===== src/rtl/reconstruct_pkg.sv =====
// ----------------------------------------------------------------------------
// reconstruct_pkg
// Shared definitions for the subtract/reconstruct datapath pair.
//   RECON_WIDTH : default operand/result width
//   state_t     : reconstruction FSM state encoding (also exported on the
//                 top-level debug port)
// ----------------------------------------------------------------------------
package reconstruct_pkg;

    localparam int RECON_WIDTH = 8;

    typedef enum logic [2:0] {
        IDLE  = 3'd0,
        LOAD  = 3'd1,
        ADD_B = 3'd2,
        ADD_C = 3'd3,
        ADD_D = 3'd4,
        DONE  = 3'd5
    } state_t;

endpackage


===== src/rtl/reconstruct_adder_unit.sv =====
// ----------------------------------------------------------------------------
// adder_unit
// Unsigned WIDTH-bit adder, the counterpart of the forward subtractor.
//   a, b      : operands
//   sum       : (a + b) mod 2^WIDTH
//   carry_out : carry out of the top bit
// ----------------------------------------------------------------------------
module adder_unit #(
    parameter int WIDTH = 8
) (
    input  logic [WIDTH-1:0] a,
    input  logic [WIDTH-1:0] b,
    output logic [WIDTH-1:0] sum,
    output logic             carry_out
);

    // Zero-extend both operands so the extra bit catches the carry.
    assign {carry_out, sum} = {1'b0, a} + {1'b0, b};

endmodule


===== src/rtl/reconstruct_top.sv =====
// ----------------------------------------------------------------------------
// reconstruct_top
// Rebuilds the minuend A from the difference R and the subtrahends B, C, D
// by accumulating A = R (+ B + C) + D over several cycles.
//
// Ports
//   clk        : clock, rising-edge active
//   reset      : asynchronous reset, active low
//   start      : begin an operation (sampled only in IDLE)
//   mode       : 0 = R+B+C+D, 1 = R+D (captured with start)
//   R          : difference value, sampled in LOAD
//   B, C, D    : subtrahends, captured on the start-accepting edge
//   A_out      : accumulator / reconstructed minuend
//   carry      : sticky carry-out of the current operation
//   busy       : high in every state except IDLE
//   done       : one-cycle pulse while A_out holds the final result
//   state_dbg  : current FSM state
//
// Handshake: start is a request level observed only while busy=0 (IDLE); the
// edge that sees start=1 in IDLE accepts it and raises busy on the next
// cycle. done is a single-cycle completion pulse with no back-pressure;
// A_out/carry stay valid from done until the next LOAD.
// ----------------------------------------------------------------------------
module reconstruct_top
    import reconstruct_pkg::*;
#(
    parameter int WIDTH = RECON_WIDTH
) (
    input  logic             clk,
    input  logic             reset,
    input  logic             start,
    input  logic             mode,
    input  logic [WIDTH-1:0] R,
    input  logic [WIDTH-1:0] B,
    input  logic [WIDTH-1:0] C,
    input  logic [WIDTH-1:0] D,
    output logic [WIDTH-1:0] A_out,
    output logic             carry,
    output logic             busy,
    output logic             done,
    output state_t           state_dbg
);

    state_t           state;
    logic             mode_q;
    logic [WIDTH-1:0] b_q;
    logic [WIDTH-1:0] c_q;
    logic [WIDTH-1:0] d_q;
    logic [WIDTH-1:0] operand;
    logic [WIDTH-1:0] sum;
    logic             sum_carry;

    assign state_dbg = state;

    // Operand selection follows the add state; D doubles as the default so
    // the mux is a plain 3-to-1.
    always_comb begin
        operand = d_q;
        case (state)
            ADD_B:   operand = b_q;
            ADD_C:   operand = c_q;
            default: operand = d_q;
        endcase
    end

    adder_unit #(
        .WIDTH (WIDTH)
    ) u_adder (
        .a         (A_out),
        .b         (operand),
        .sum       (sum),
        .carry_out (sum_carry)
    );

    // busy and done are registered alongside the state so they always match
    // the state being entered.
    always_ff @(posedge clk or negedge reset) begin
        if (!reset) begin
            state  <= IDLE;
            A_out  <= '0;
            carry  <= 1'b0;
            busy   <= 1'b0;
            done   <= 1'b0;
            mode_q <= 1'b0;
            b_q    <= '0;
            c_q    <= '0;
            d_q    <= '0;
        end else begin
            case (state)
                IDLE: begin
                    if (start) begin
                        state  <= LOAD;
                        busy   <= 1'b1;
                        mode_q <= mode;
                        b_q    <= B;
                        c_q    <= C;
                        d_q    <= D;
                    end
                end
                LOAD: begin
                    A_out <= R;
                    carry <= 1'b0;
                    state <= mode_q ? ADD_D : ADD_B;
                end
                ADD_B: begin
                    A_out <= sum;
                    carry <= carry | sum_carry;
                    state <= ADD_C;
                end
                ADD_C: begin
                    A_out <= sum;
                    carry <= carry | sum_carry;
                    state <= ADD_D;
                end
                ADD_D: begin
                    A_out <= sum;
                    carry <= carry | sum_carry;
                    state <= DONE;
                    done  <= 1'b1;
                end
                DONE: begin
                    state <= IDLE;
                    busy  <= 1'b0;
                    done  <= 1'b0;
                end
                default: begin
                    state <= IDLE;
                    busy  <= 1'b0;
                    done  <= 1'b0;
                end
            endcase
        end
    end

endmodule


===== config.mk =====
export PLATFORM = asap7
export DESIGN_NAME = reconstruct_top
export DESIGN_NICKNAME = d
export VERILOG_FILES = /design/src/rtl/reconstruct_pkg.sv /design/src/rtl/reconstruct_adder_unit.sv /design/src/rtl/reconstruct_top.sv
export SDC_FILE = /design/constraint.sdc
export NUM_CORES = 1
export LEC_CHECK = 0
export ABC_CLOCK_PERIOD_IN_PS = 650
export BUFFER_PORTS_ARGS = -buffer_cell BUFx2_ASAP7_75t_R
export CAP_MARGIN = 20
export CORE_ASPECT_RATIO = 1.4
export CORE_MARGIN = 1.5
export CORE_UTILIZATION = 56
export CORNER = TC
export CTS_CLUSTER_DIAMETER = 10
export DETAILED_ROUTE_END_ITERATION = 10
export PLACE_DENSITY = 0.83
export SYNTH_ARGS = -nofsm -noshare
export SYNTH_HDL_FRONTEND = slang
export SYNTH_SLANG_ARGS = --single-unit

===== constraint.sdc =====
# times in ps, capacitances in fF
create_clock -name clk -period 650 [get_ports clk]
set_input_delay 32.5 -clock clk [delete_from_list [all_inputs] [get_ports clk]]
set_output_delay 32.5 -clock clk [all_outputs]
set_load 5 [all_outputs]

==> flow_summary.json, run 1 <==
{
  "drc": 0,
  "syn_inst": 242,
  "start_util": 0.572,
  "finalWorstSetupSlack_ps": 120,
  "drive_above_1_share": 0.405,
  "n_antenna_cell": 0,
  "ys_top_cells_by_area": "DFFASRHQNx1 43%, AO21x1 13%, NOR2x1 6.8%",
  "leakage_nw": 26.1,
  "die_w_um": 9.64,
  "die_h_um": 12.3,
  "clkPwrFrac": 0.060,
  "dp.cells": 383,
  "detail-route-antenna-nets": 0,
  "design.core.area_um2": 60.5,
  "synth.distinct_cells": 35,
  "swShare": 0.423,
  "synth-seq-area-share": 0.427,
  "setup_tns_ps": 0,
  "use_m4": 0.0177,
  "totalWireLength_um": 669,
  "grtUsagem2": 0.141,
  "crit_path_start_kind": "register",
  "syn_area_per_cell_um2": 0.143,
  "required_ps": 691,
  "min_path_type": "input pin to asynchronous set/reset pin",
  "fmax_ghz": 1.89,
  "first_pass_iters": 3,
  "rsz0062_at_grt": "no",
  "synth_comb_area_leader": "compound AO/OA/AOI/OAI gates",
  "area_growth_pct": 23.9,
  "synth-compound-area-share": 0.292,
  "maxCapViolations": 0,
  "mostFrequentLayoutCell": "BUFx2",
  "cts_num_sinks": 39,
  "synth_top_area_cell": "DFFASRHQNx1",
  "failed_checks": "negative hold slack",
  "final_cells": 416,
  "top_level_ports": 50,
  "num_vias": 2493,
  "grt_max_degree": 40,
  "worstSetupPathType": "register to register",
  "hold_viol_final": 4,
  "busiest_layer": "M3",
  "grtUsageTotal": 0.0713,
  "cp_max_fo": 15,
  "p_comb_frac": 0.652,
  "worstPathArrival_ps": 571,
  "synth_adder_area_share": 0.0156,
  "drt_iter0_drc": 66,
  "fin_nets": 385,
  "die_area_um2": 119,
  "m3_usage": 0.162,
  "final_cell_mix": "80 x BUFx2, 51 x AO21x1, 39 x DFFASRHQNx1, 39 x TIEHIx1, 27 x NOR2x1",
  "synthDominantCellAreaShare": 0.427,
  "peakVddDrop_uv": 2750,
  "overflow": 0,
  "cp-end-kind": "register",
  "portBuffers": 49,
  "grt_pass1_wl_mm": 1.09,
  "cts_tree": "done",
  "root_buffer": "BUFx2",
  "gp_congestion": 0.545,
  "fin_crit_sh": 0.816,
  "viasPerCell": 5.99,
  "slew_headroom": 0.377,
  "cts-htree-levels": 2,
  "clk_pin_slew_ps": 36,
  "final_util": 0.709,
  "fin_crit_ps": 530,
  "design_area_um2": 42.9,
  "numCtsBuffers": 5,
  "synth-simple-area-share": 0.150,
  "seqPwrFrac": 0.288,
  "wl_per_cell_um": 1.61,
  "insertion_delay_ps": 53,
  "place_area_um2": 40.5,
  "finalClockSkew_ps": 5.18,
  "cts_buffer_depth": 2,
  "yosys.area_share.xor_xnor": 0.0425,
  "p_switching_uw": 238,
  "holdWs_ps": -0.499,
  "total_power_uw": 563,
  "intPower_uw": 324,
  "maxSlewViolCount": 0,
  "syn_area_um2": 34.6,
  "rows": 34,
  "power.density_nw_per_um2": 13100,
  "dp.final_hpwl_um": 521,
  "dp_slack_ps": 123,
  "yosysWarnings": 1,
  "grt_pass1_vias": 2422,
  "setup_viol": 0,
  "synth_seq_cells": 39,
  "status": "complete, but fails checks",
  "worst_slew_pin_slew_ps": 199
}
-- synthesized netlist by cell type --
cell / instances
OR4x1: 2
OAI22x1: 1
BUFx6f: 4
OA222x2: 1
AND4x1: 1
INVx2: 2
OR2x2: 2
INVx1: 18
XNOR2x2: 5
AND3x1: 3
AO31x2: 2
AOI21x1: 3
AND2x2: 15
AO32x1: 1
MAJx2: 1
OA22x2: 1
TIEHIx1: 1
BUFx3: 1
NAND2x1: 9
OA211x2: 11
DFFASRHQNx1: 39
NOR2x1: 27
OA21x2: 11
AOI211x1: 1
XOR2x2: 2
BUFx4f: 1
XNOR2x1: 2
INVx6: 1
OAI21x1: 4
BUFx2: 9
AO211x2: 1
AO22x2: 3
FAx1: 2
AO22x1: 4
AO21x1: 51
-- path summary, 6_finish.rpt --
path / to / start / slack, ps / depth (start not counted)
min in group clk: d_q[3] / D[3] / 5 / 4
hold / removal: A_out[0] / reset / -0.5 / 1
setup / recovery: A_out[7] / state_dbg[0] / 120 / 14
max in group asynchronous: A_out[4] / reset / 603 / 1
hold reg to reg: A_out[1] / A_out[1] / 56 / 1
setup reg to reg: A_out[7] / state_dbg[0] / 120 / 14
-- layer usage --
metal	up-vias	wire, um
M6	0	0
M4	23	49
M7	-	0
M5	0	24
M3	126	359
M1	985	-
M2	1359	235
-- power groups by stage --
stage / Clock [mW] / Combinational, mW / Sequential (mW)
2_1_floorplan: 0 / 0.345 / 0.151
3_3_place_gp: 0 / 0.359 / 0.164
3_5_place_dp: 0 / 0.364 / 0.165
4_1_cts: 0.0345 / 0.367 / 0.162
5_1_grt: 0.0359 / 0.383 / 0.165
6_report: 0.0338 / 0.367 / 0.162
-- cells by family (layout without fill, tap and decap cells) --
group	after synthesis	after routing
XOR/XNOR	9	9
adder cells (fa/ha/maj)	3	3
AND/OR/NAND/NOR	59	59
other	1	39
buffers and inverters	36	104
flip-flops	39	39
AO/OA/AOI/OAI	95	95
-- critical path: stages, from the launching register on --
cell and delay [ps]:
DFFASRHQNx1 109, INVx2 43, AO21x1 30, AND2x2 19, AO21x1 28, NOR2x1 17, FAx1 25, INVx1 20
FAx1 32, OA211x2 43, OR4x1 45, AO31x2 23, XOR2x2 34, AO22x1 22, AO22x2 24
-- state kept, by name, indices dropped and copies added, names as in the netlist --
register,flops
d_q,8
carry,1
busy,1
mode_q,1
state_dbg,3
A_out,8
done,1
b_q,8
c_q,8
-- repair_timing --
action | CTS | global route
resized for setup | 0 | 0
setup buffers | 0 | 0
endpoints found under the hold margin | 25 | 0
hold buffers | 25 | 0
-- cell type report --
| type | count | area, um^2 |
|---|---|---|
| Clock inverter | 2 | 0.146 |
| Multi-Input combinational cell | 166 | 17.3 |
| Clock buffer | 6 | 0.437 |
| Sequential cell | 39 | 14.8 |
| Tie cell | 39 | 1.71 |
| Fill cell | 324 | 17.6 |
| Timing Repair Buffer | 75 | 5.48 |
| Tap cell | 68 | 1.98 |
| Inverter | 21 | 1.02 |
Note: power is estimated with default switching activity, not from simulation.
==> run 2, diff against run 1 <==
--- a/config.mk
+++ b/config.mk
@@ -5,16 +5,16 @@
 export SDC_FILE = /design/constraint.sdc
 export NUM_CORES = 1
 export LEC_CHECK = 0
-export ABC_CLOCK_PERIOD_IN_PS = 650
+export ABC_CLOCK_PERIOD_IN_PS = 440
 export BUFFER_PORTS_ARGS = -buffer_cell BUFx2_ASAP7_75t_R
 export CAP_MARGIN = 20
 export CORE_ASPECT_RATIO = 1.4
 export CORE_MARGIN = 1.5
-export CORE_UTILIZATION = 56
+export CORE_UTILIZATION = 51
 export CORNER = TC
 export CTS_CLUSTER_DIAMETER = 10
 export DETAILED_ROUTE_END_ITERATION = 10
-export PLACE_DENSITY = 0.83
+export PLACE_DENSITY = 0.8
 export SYNTH_ARGS = -nofsm -noshare
 export SYNTH_HDL_FRONTEND = slang
 export SYNTH_SLANG_ARGS = --single-unit
==> constraint.sdc (replaced) <==
# times in ps, capacitances in fF
create_clock -name clk -period 440 [get_ports clk]
set_input_delay 22 -clock clk [delete_from_list [all_inputs] [get_ports clk]]
set_output_delay 22 -clock clk [all_outputs]
set_load 5 [all_outputs]
==> run 2 against run 1 <==
- final cell count is 13% higher
- sequential share of layout area is 3.3 points lower
- power up 60%
- sequential power up 40%
- first-iteration DRC count increased by 20%
- non-clock buffer count is 52 higher
- register-to-register slack got worse by 140 ps
- the flow finishes with violations (negative setup slack)
- setup slack got worse by 140 ps
- critical endpoint unchanged
- global-route usage increased by 0.097 points
- maximum frequency is 15% higher
- critical path depth did not move
- routed wire length increased by 6.9%
==> flow_summary.json, run 2 (synthesized netlist as in run 1, its figures left out) <==
{
  "worstPathArrival_ps": 501,
  "maxSlewViolCount": 0,
  "first_pass_iters": 4,
  "finalWorstSetupSlack_ps": -21.0,
  "portBuffers": 49,
  "design.core.area_um2": 65.3,
  "grt_pass1_wl_mm": 1.21,
  "start_util": 0.530,
  "min_path_type": "input pin to register",
  "seq_area_um2": 14.8,
  "num-fill-cells": 329,
  "power.density_nw_per_um2": 19000,
  "cts_tree": "done",
  "viasPerCell": 5.90,
  "cp-end-kind": "register",
  "totalWireLength_um": 715,
  "multi_input_area_um2": 17.4,
  "cp_slowest_cell": "DFFASRHQNx1",
  "finalClockSkew_ps": 6.21,
  "fin_crit_sh": 1.05,
  "cp_cell_sequence": "AND2x4, AO21x1, AND2x2, AO21x1, NOR2x1, FAx1, INVx1, FAx1, OA211x2, OR4x1, AO31x2, XOR2x2, AO22x1, AO22x2",
  "grt_max_degree": 51,
  "fmax_ghz": 2.17,
  "clk_pin_slew_ps": 41,
  "hold_viol_final": 0,
  "crit_family": "compound AO/OA/AOI/OAI gates",
  "maxCapViolations": 0,
  "overflow": 0,
  "dp.final_hpwl_um": 517,
  "mostFrequentLayoutCell": "BUFx2",
  "final_cells": 470,
  "status": "complete, but fails checks",
  "gp_congestion": 0.526,
  "holdWs_ps": 2.13,
  "rsz0062_at_grt": "yes",
  "worst_slew_pin_slew_ps": 167,
  "dp.cells": 400,
  "dp_slack_ps": -20.4,
  "die_h_um": 12.7,
  "cts-htree-levels": 2,
  "worstSetupPathType": "register to register",
  "drc": 0,
  "cp_max_fo": 4,
  "wl_per_cell_um": 1.52,
  "numCtsBuffers": 5,
  "grtUsageTotal": 0.0723,
  "cpPeakStageDelay_ps": 79,
  "cts_buffer_depth": 2,
  "failed_checks": "negative setup slack",
  "area_growth_pct": 36.8,
  "top_level_ports": 50,
  "grt_pass1_vias": 2751,
  "slew_headroom": 0.477,
  "cts_resized": 0,
  "path_buf_inv": 1,
  "n_antenna_cell": 0,
  "num_vias": 2772,
  "crit_path_start_kind": "register",
  "fin_nets": 437,
  "total_power_uw": 898,
  "leakage_nw": 31.2,
  "insertion_delay_ps": 56,
  "fin_crit_ps": 461,
  "die_w_um": 9.96,
  "peakVddDrop_uv": 3670,
  "detail-route-antenna-nets": 0,
  "cts_num_sinks": 39,
  "rows": 35,
  "required_ps": 480,
  "setup_viol": 2,
  "setup_tns_ps": -33.1,
  "final_cell_mix": "111 x BUFx2, 51 x AO21x1, 39 x DFFASRHQNx1, 39 x TIEHIx1, 27 x NOR2x1",
  "root_buffer": "BUFx2",
  "drive_above_1_share": 0.483,
  "drt_iter0_drc": 79,
  "die_area_um2": 127
}
run 2: through the flow:
stage                     utilization  area [um^2]
after floorplan                     -         36.3
after global placement          0.643         42.0
after detailed placement        0.643         42.0
after CTS                       0.720         47.0
after global routing            0.725         47.4
final                           0.725         47.4
run 2: timing repair:
item	in CTS	in global routing
hold buffers	54	3
endpoints found under the hold margin	68	3
pin swaps	8	7
endpoints found under the setup margin	2	5
cloned	0	0
setup buffers	4	4
run 2: metal layers:
| layer | part of all wire | track usage | routed length, um |
|---|---|---|---|
| M7 | 0 | 0 | 0 |
| M3 | 0.54 | 0.163 | 386 |
| M6 | 0 | 0 | 0 |
| M2 | 0.33 | 0.136 | 237 |
| M5 | 0.046 | 0.0249 | 33 |
| M4 | 0.081 | 0.0252 | 58 |
run 2: worst paths after layout:
check                           cells past startpoint         start           end  slack (ps)
worst max register to register                     14  state_dbg[0]      A_out[7]         -21
min in group asynchronous                           2         reset      A_out[5]           8
worst max-delay path                               14  state_dbg[0]      A_out[7]         -21
max in group asynchronous                           2         reset  state_dbg[1]         396
worst min-delay path                                4          R[2]      A_out[2]           2
worst min register to register                      1      A_out[1]      A_out[1]          56
run 2: area by class of cell:
| class | count | share of cell area |
|---|---|---|
| repair buffers | 127 | 0.204 |
| inverters | 21 | 0.0216 |
| well taps | 70 | 0.0431 |
| clock buffers | 6 | 0.0120 |
| tie cells | 39 | 0.0360 |
| multi-input cells | 166 | 0.367 |
| clock inverters | 2 | 0.00369 |
| flip-flops and latches | 39 | 0.312 |
run 2: power by group:
| part | internal, mW | total (mW) | switching, mW |
|---|---|---|---|
| registers | 0.180 | 0.227 | 0.0465 |
| logic | 0.328 | 0.610 | 0.282 |
| clock network | 0.0233 | 0.0611 | 0.0378 |
run 2: worst register-to-register path, delay by kind of cell (launching register included):
family          cells  stage delay, ps
compound gates      6             154
simple gates        4             107
flops               1              79
fa+ha+maj           2              53
xor+xnor            1              34
buf+inv             1              19
==> run 3, diff against run 2 <==
--- a/config.mk
+++ b/config.mk
@@ -5,7 +5,7 @@
 export SDC_FILE = /design/constraint.sdc
 export NUM_CORES = 1
 export LEC_CHECK = 0
-export ABC_CLOCK_PERIOD_IN_PS = 440
+export ABC_CLOCK_PERIOD_IN_PS = 390
 export BUFFER_PORTS_ARGS = -buffer_cell BUFx2_ASAP7_75t_R
 export CAP_MARGIN = 20
 export CORE_ASPECT_RATIO = 1.4
==> constraint.sdc (replaced) <==
# times in ps, capacitances in fF
create_clock -name clk -period 390 [get_ports clk]
set_input_delay 19.5 -clock clk [delete_from_list [all_inputs] [get_ports clk]]
set_output_delay 19.5 -clock clk [all_outputs]
set_load 5 [all_outputs]
==> run 3 against run 2 <==
- the flow still finishes with violations (negative setup slack)
- combinational power rose by 15%
- largest power group unchanged
- die area did not move
- via count decreased by 1.7%
- routed wire length rose by 3.1%
==> flow_summary.json, run 3 (synthesized netlist as in run 1, its figures left out) <==
{
  "top_level_ports": 50,
  "finalWorstSetupSlack_ps": -73.6,
  "cp_max_fo": 4,
  "cts_buffer_depth": 2,
  "drt_iter0_drc": 78,
  "dp_slack_ps": -71.6,
  "detail-route-antenna-nets": 0,
  "power.density_nw_per_um2": 21300,
  "cts_num_sinks": 39,
  "fmax_ghz": 2.16,
  "dp.final_hpwl_um": 527,
  "leakage_nw": 31.6,
  "drc": 0,
  "setup_tns_ps": -247,
  "crit_path_start_kind": "register",
  "place_area_um2": 42.7,
  "peakVddDrop_uv": 4780,
  "worstPathArrival_ps": 501,
  "fin_crit_ps": 464,
  "slew_headroom": 0.466,
  "cts-htree-levels": 2,
  "start_util": 0.530,
  "root_buffer": "BUFx2",
  "drive_above_1_share": 0.489,
  "cpPeakStageDelay_ps": 78,
  "worstSetupPathType": "register to register",
  "grt_pass1_wl_mm": 1.26,
  "cp-end-kind": "register",
  "num-fill-cells": 363,
  "n_antenna_cell": 0,
  "grt_max_degree": 40,
  "portBuffers": 49,
  "required_ps": 428,
  "overflow": 0,
  "cts_tree": "done",
  "design.core.area_um2": 65.3,
  "setup_viol": 6,
  "mostFrequentLayoutCell": "BUFx2",
  "first_pass_iters": 4,
  "min_path_type": "input pin to register",
  "fin_crit_sh": 1.19,
  "worst_slew_pin_slew_ps": 171,
  "cp_cell_sequence": "AND2x4, AO21x1, AND2x2, AO21x1, NOR2x1, FAx1, INVx1, FAx1, OA211x2, OR4x1, AO31x2, XOR2x2, AO22x1, AO22x2",
  "cp.depth": 14,
  "maxSlewViolCount": 0,
  "area_growth_pct": 37.6,
  "die_area_um2": 127,
  "wl_per_cell_um": 1.55,
  "hold_path_depth": 4,
  "insertion_delay_ps": 54,
  "design_area_um2": 47.6,
  "total_power_mw": 1.01,
  "reg2reg_depth": 14,
  "failed_checks": "negative setup slack",
  "path_buf_inv": 1,
  "crit_family": "compound AO/OA/AOI/OAI gates",
  "rows": 35,
  "numCtsBuffers": 5,
  "fin_nets": 443,
  "clk_pin_slew_ps": 39,
  "totalWireLength_um": 737,
  "status": "complete, but fails checks",
  "cts_resized": 0,
  "hold_viol_final": 0,
  "grt_pass1_vias": 2760,
  "gp_congestion": 0.528,
  "viasPerCell": 5.73,
  "die_w_um": 9.96,
  "cp_slowest_cell": "DFFASRHQNx1",
  "grtUsageTotal": 0.0743,
  "num_vias": 2724,
  "die_h_um": 12.7,
  "rsz0062_at_grt": "yes",
  "finalClockSkew_ps": 6.10,
  "final_cell_mix": "110 x BUFx2, 51 x AO21x1, 39 x DFFASRHQNx1, 39 x TIEHIx1",
  "maxCapViolations": 0
}
run 3: cell count changes in the layout (fill, tap and decap cells not counted), sizes merged:
cell,delta
BUF,+5
run 3: path summary, 6_finish.rpt:
path / startpoint / end / slack, ps
setup / recovery: state_dbg[0] / A_out[7] / -74
hold / removal: R[1] / A_out[1] / 3
setup reg to reg: state_dbg[0] / A_out[7] / -74
hold reg to reg: A_out[1] / A_out[1] / 56
max in group asynchronous: reset / d_q[1] / 345
min in group asynchronous: reset / A_out[5] / 5
run 3: report_power, final:
group | internal (mW) | switching (mW)
sequential | 0.204 | 0.0519
combinational | 0.380 | 0.323
clock | 0.0155 | 0.0398
total | 0.599 | 0.415
run 3: layout make-up:
cell class	instances	area [um^2]	area share
multi-input cells	166	17.4	0.365
flip-flops and latches	39	14.8	0.310
repair buffers	133	10.2	0.213
well taps	70	2.04	0.0429
tie cells	39	1.71	0.0358
inverters	21	1.02	0.0214
clock buffers	5	0.365	0.00765
clock inverters	2	0.160	0.00337
run 3: layer usage:
layer	vias to the layer above	track usage	routed length (um)
M3	135	0.171	397
M2	1461	0.146	261
M6	0	0	0
M1	1101	-	-
M7	-	0	0
M4	27	0.0191	52
M5	0	0.0210	26
run 3: worst register-to-register path, stage by stage, from the launching register on:
cell,delay [ps]
DFFASRHQNx1,78
AND2x4,27
AO21x1,21
AND2x2,19
AO21x1,26
NOR2x1,17
FAx1,24
INVx1,19
FAx1,30
OA211x2,39
OR4x1,43
AO31x2,23
XOR2x2,34
AO22x1,22
AO22x2,23
run 3: timing repair:
item	in CTS	in global routing
setup buffers	2	2
setup endpoints to repair	6	6
hold endpoints to repair	66	4
hold buffers	52	4
pin swaps	7	3
run 3: stage by stage:
stage / hold slack (ps) / utilization / cells
detailed placement: 44.3 / 0.654 / 409
CTS: 0.276 / 0.723 / 470
global placement: 44.1 / 0.654 / 409
finish: 3.12 / 0.729 / 475
floorplan: -1.66 / - / 280
global route: 0.416 / 0.729 / 475
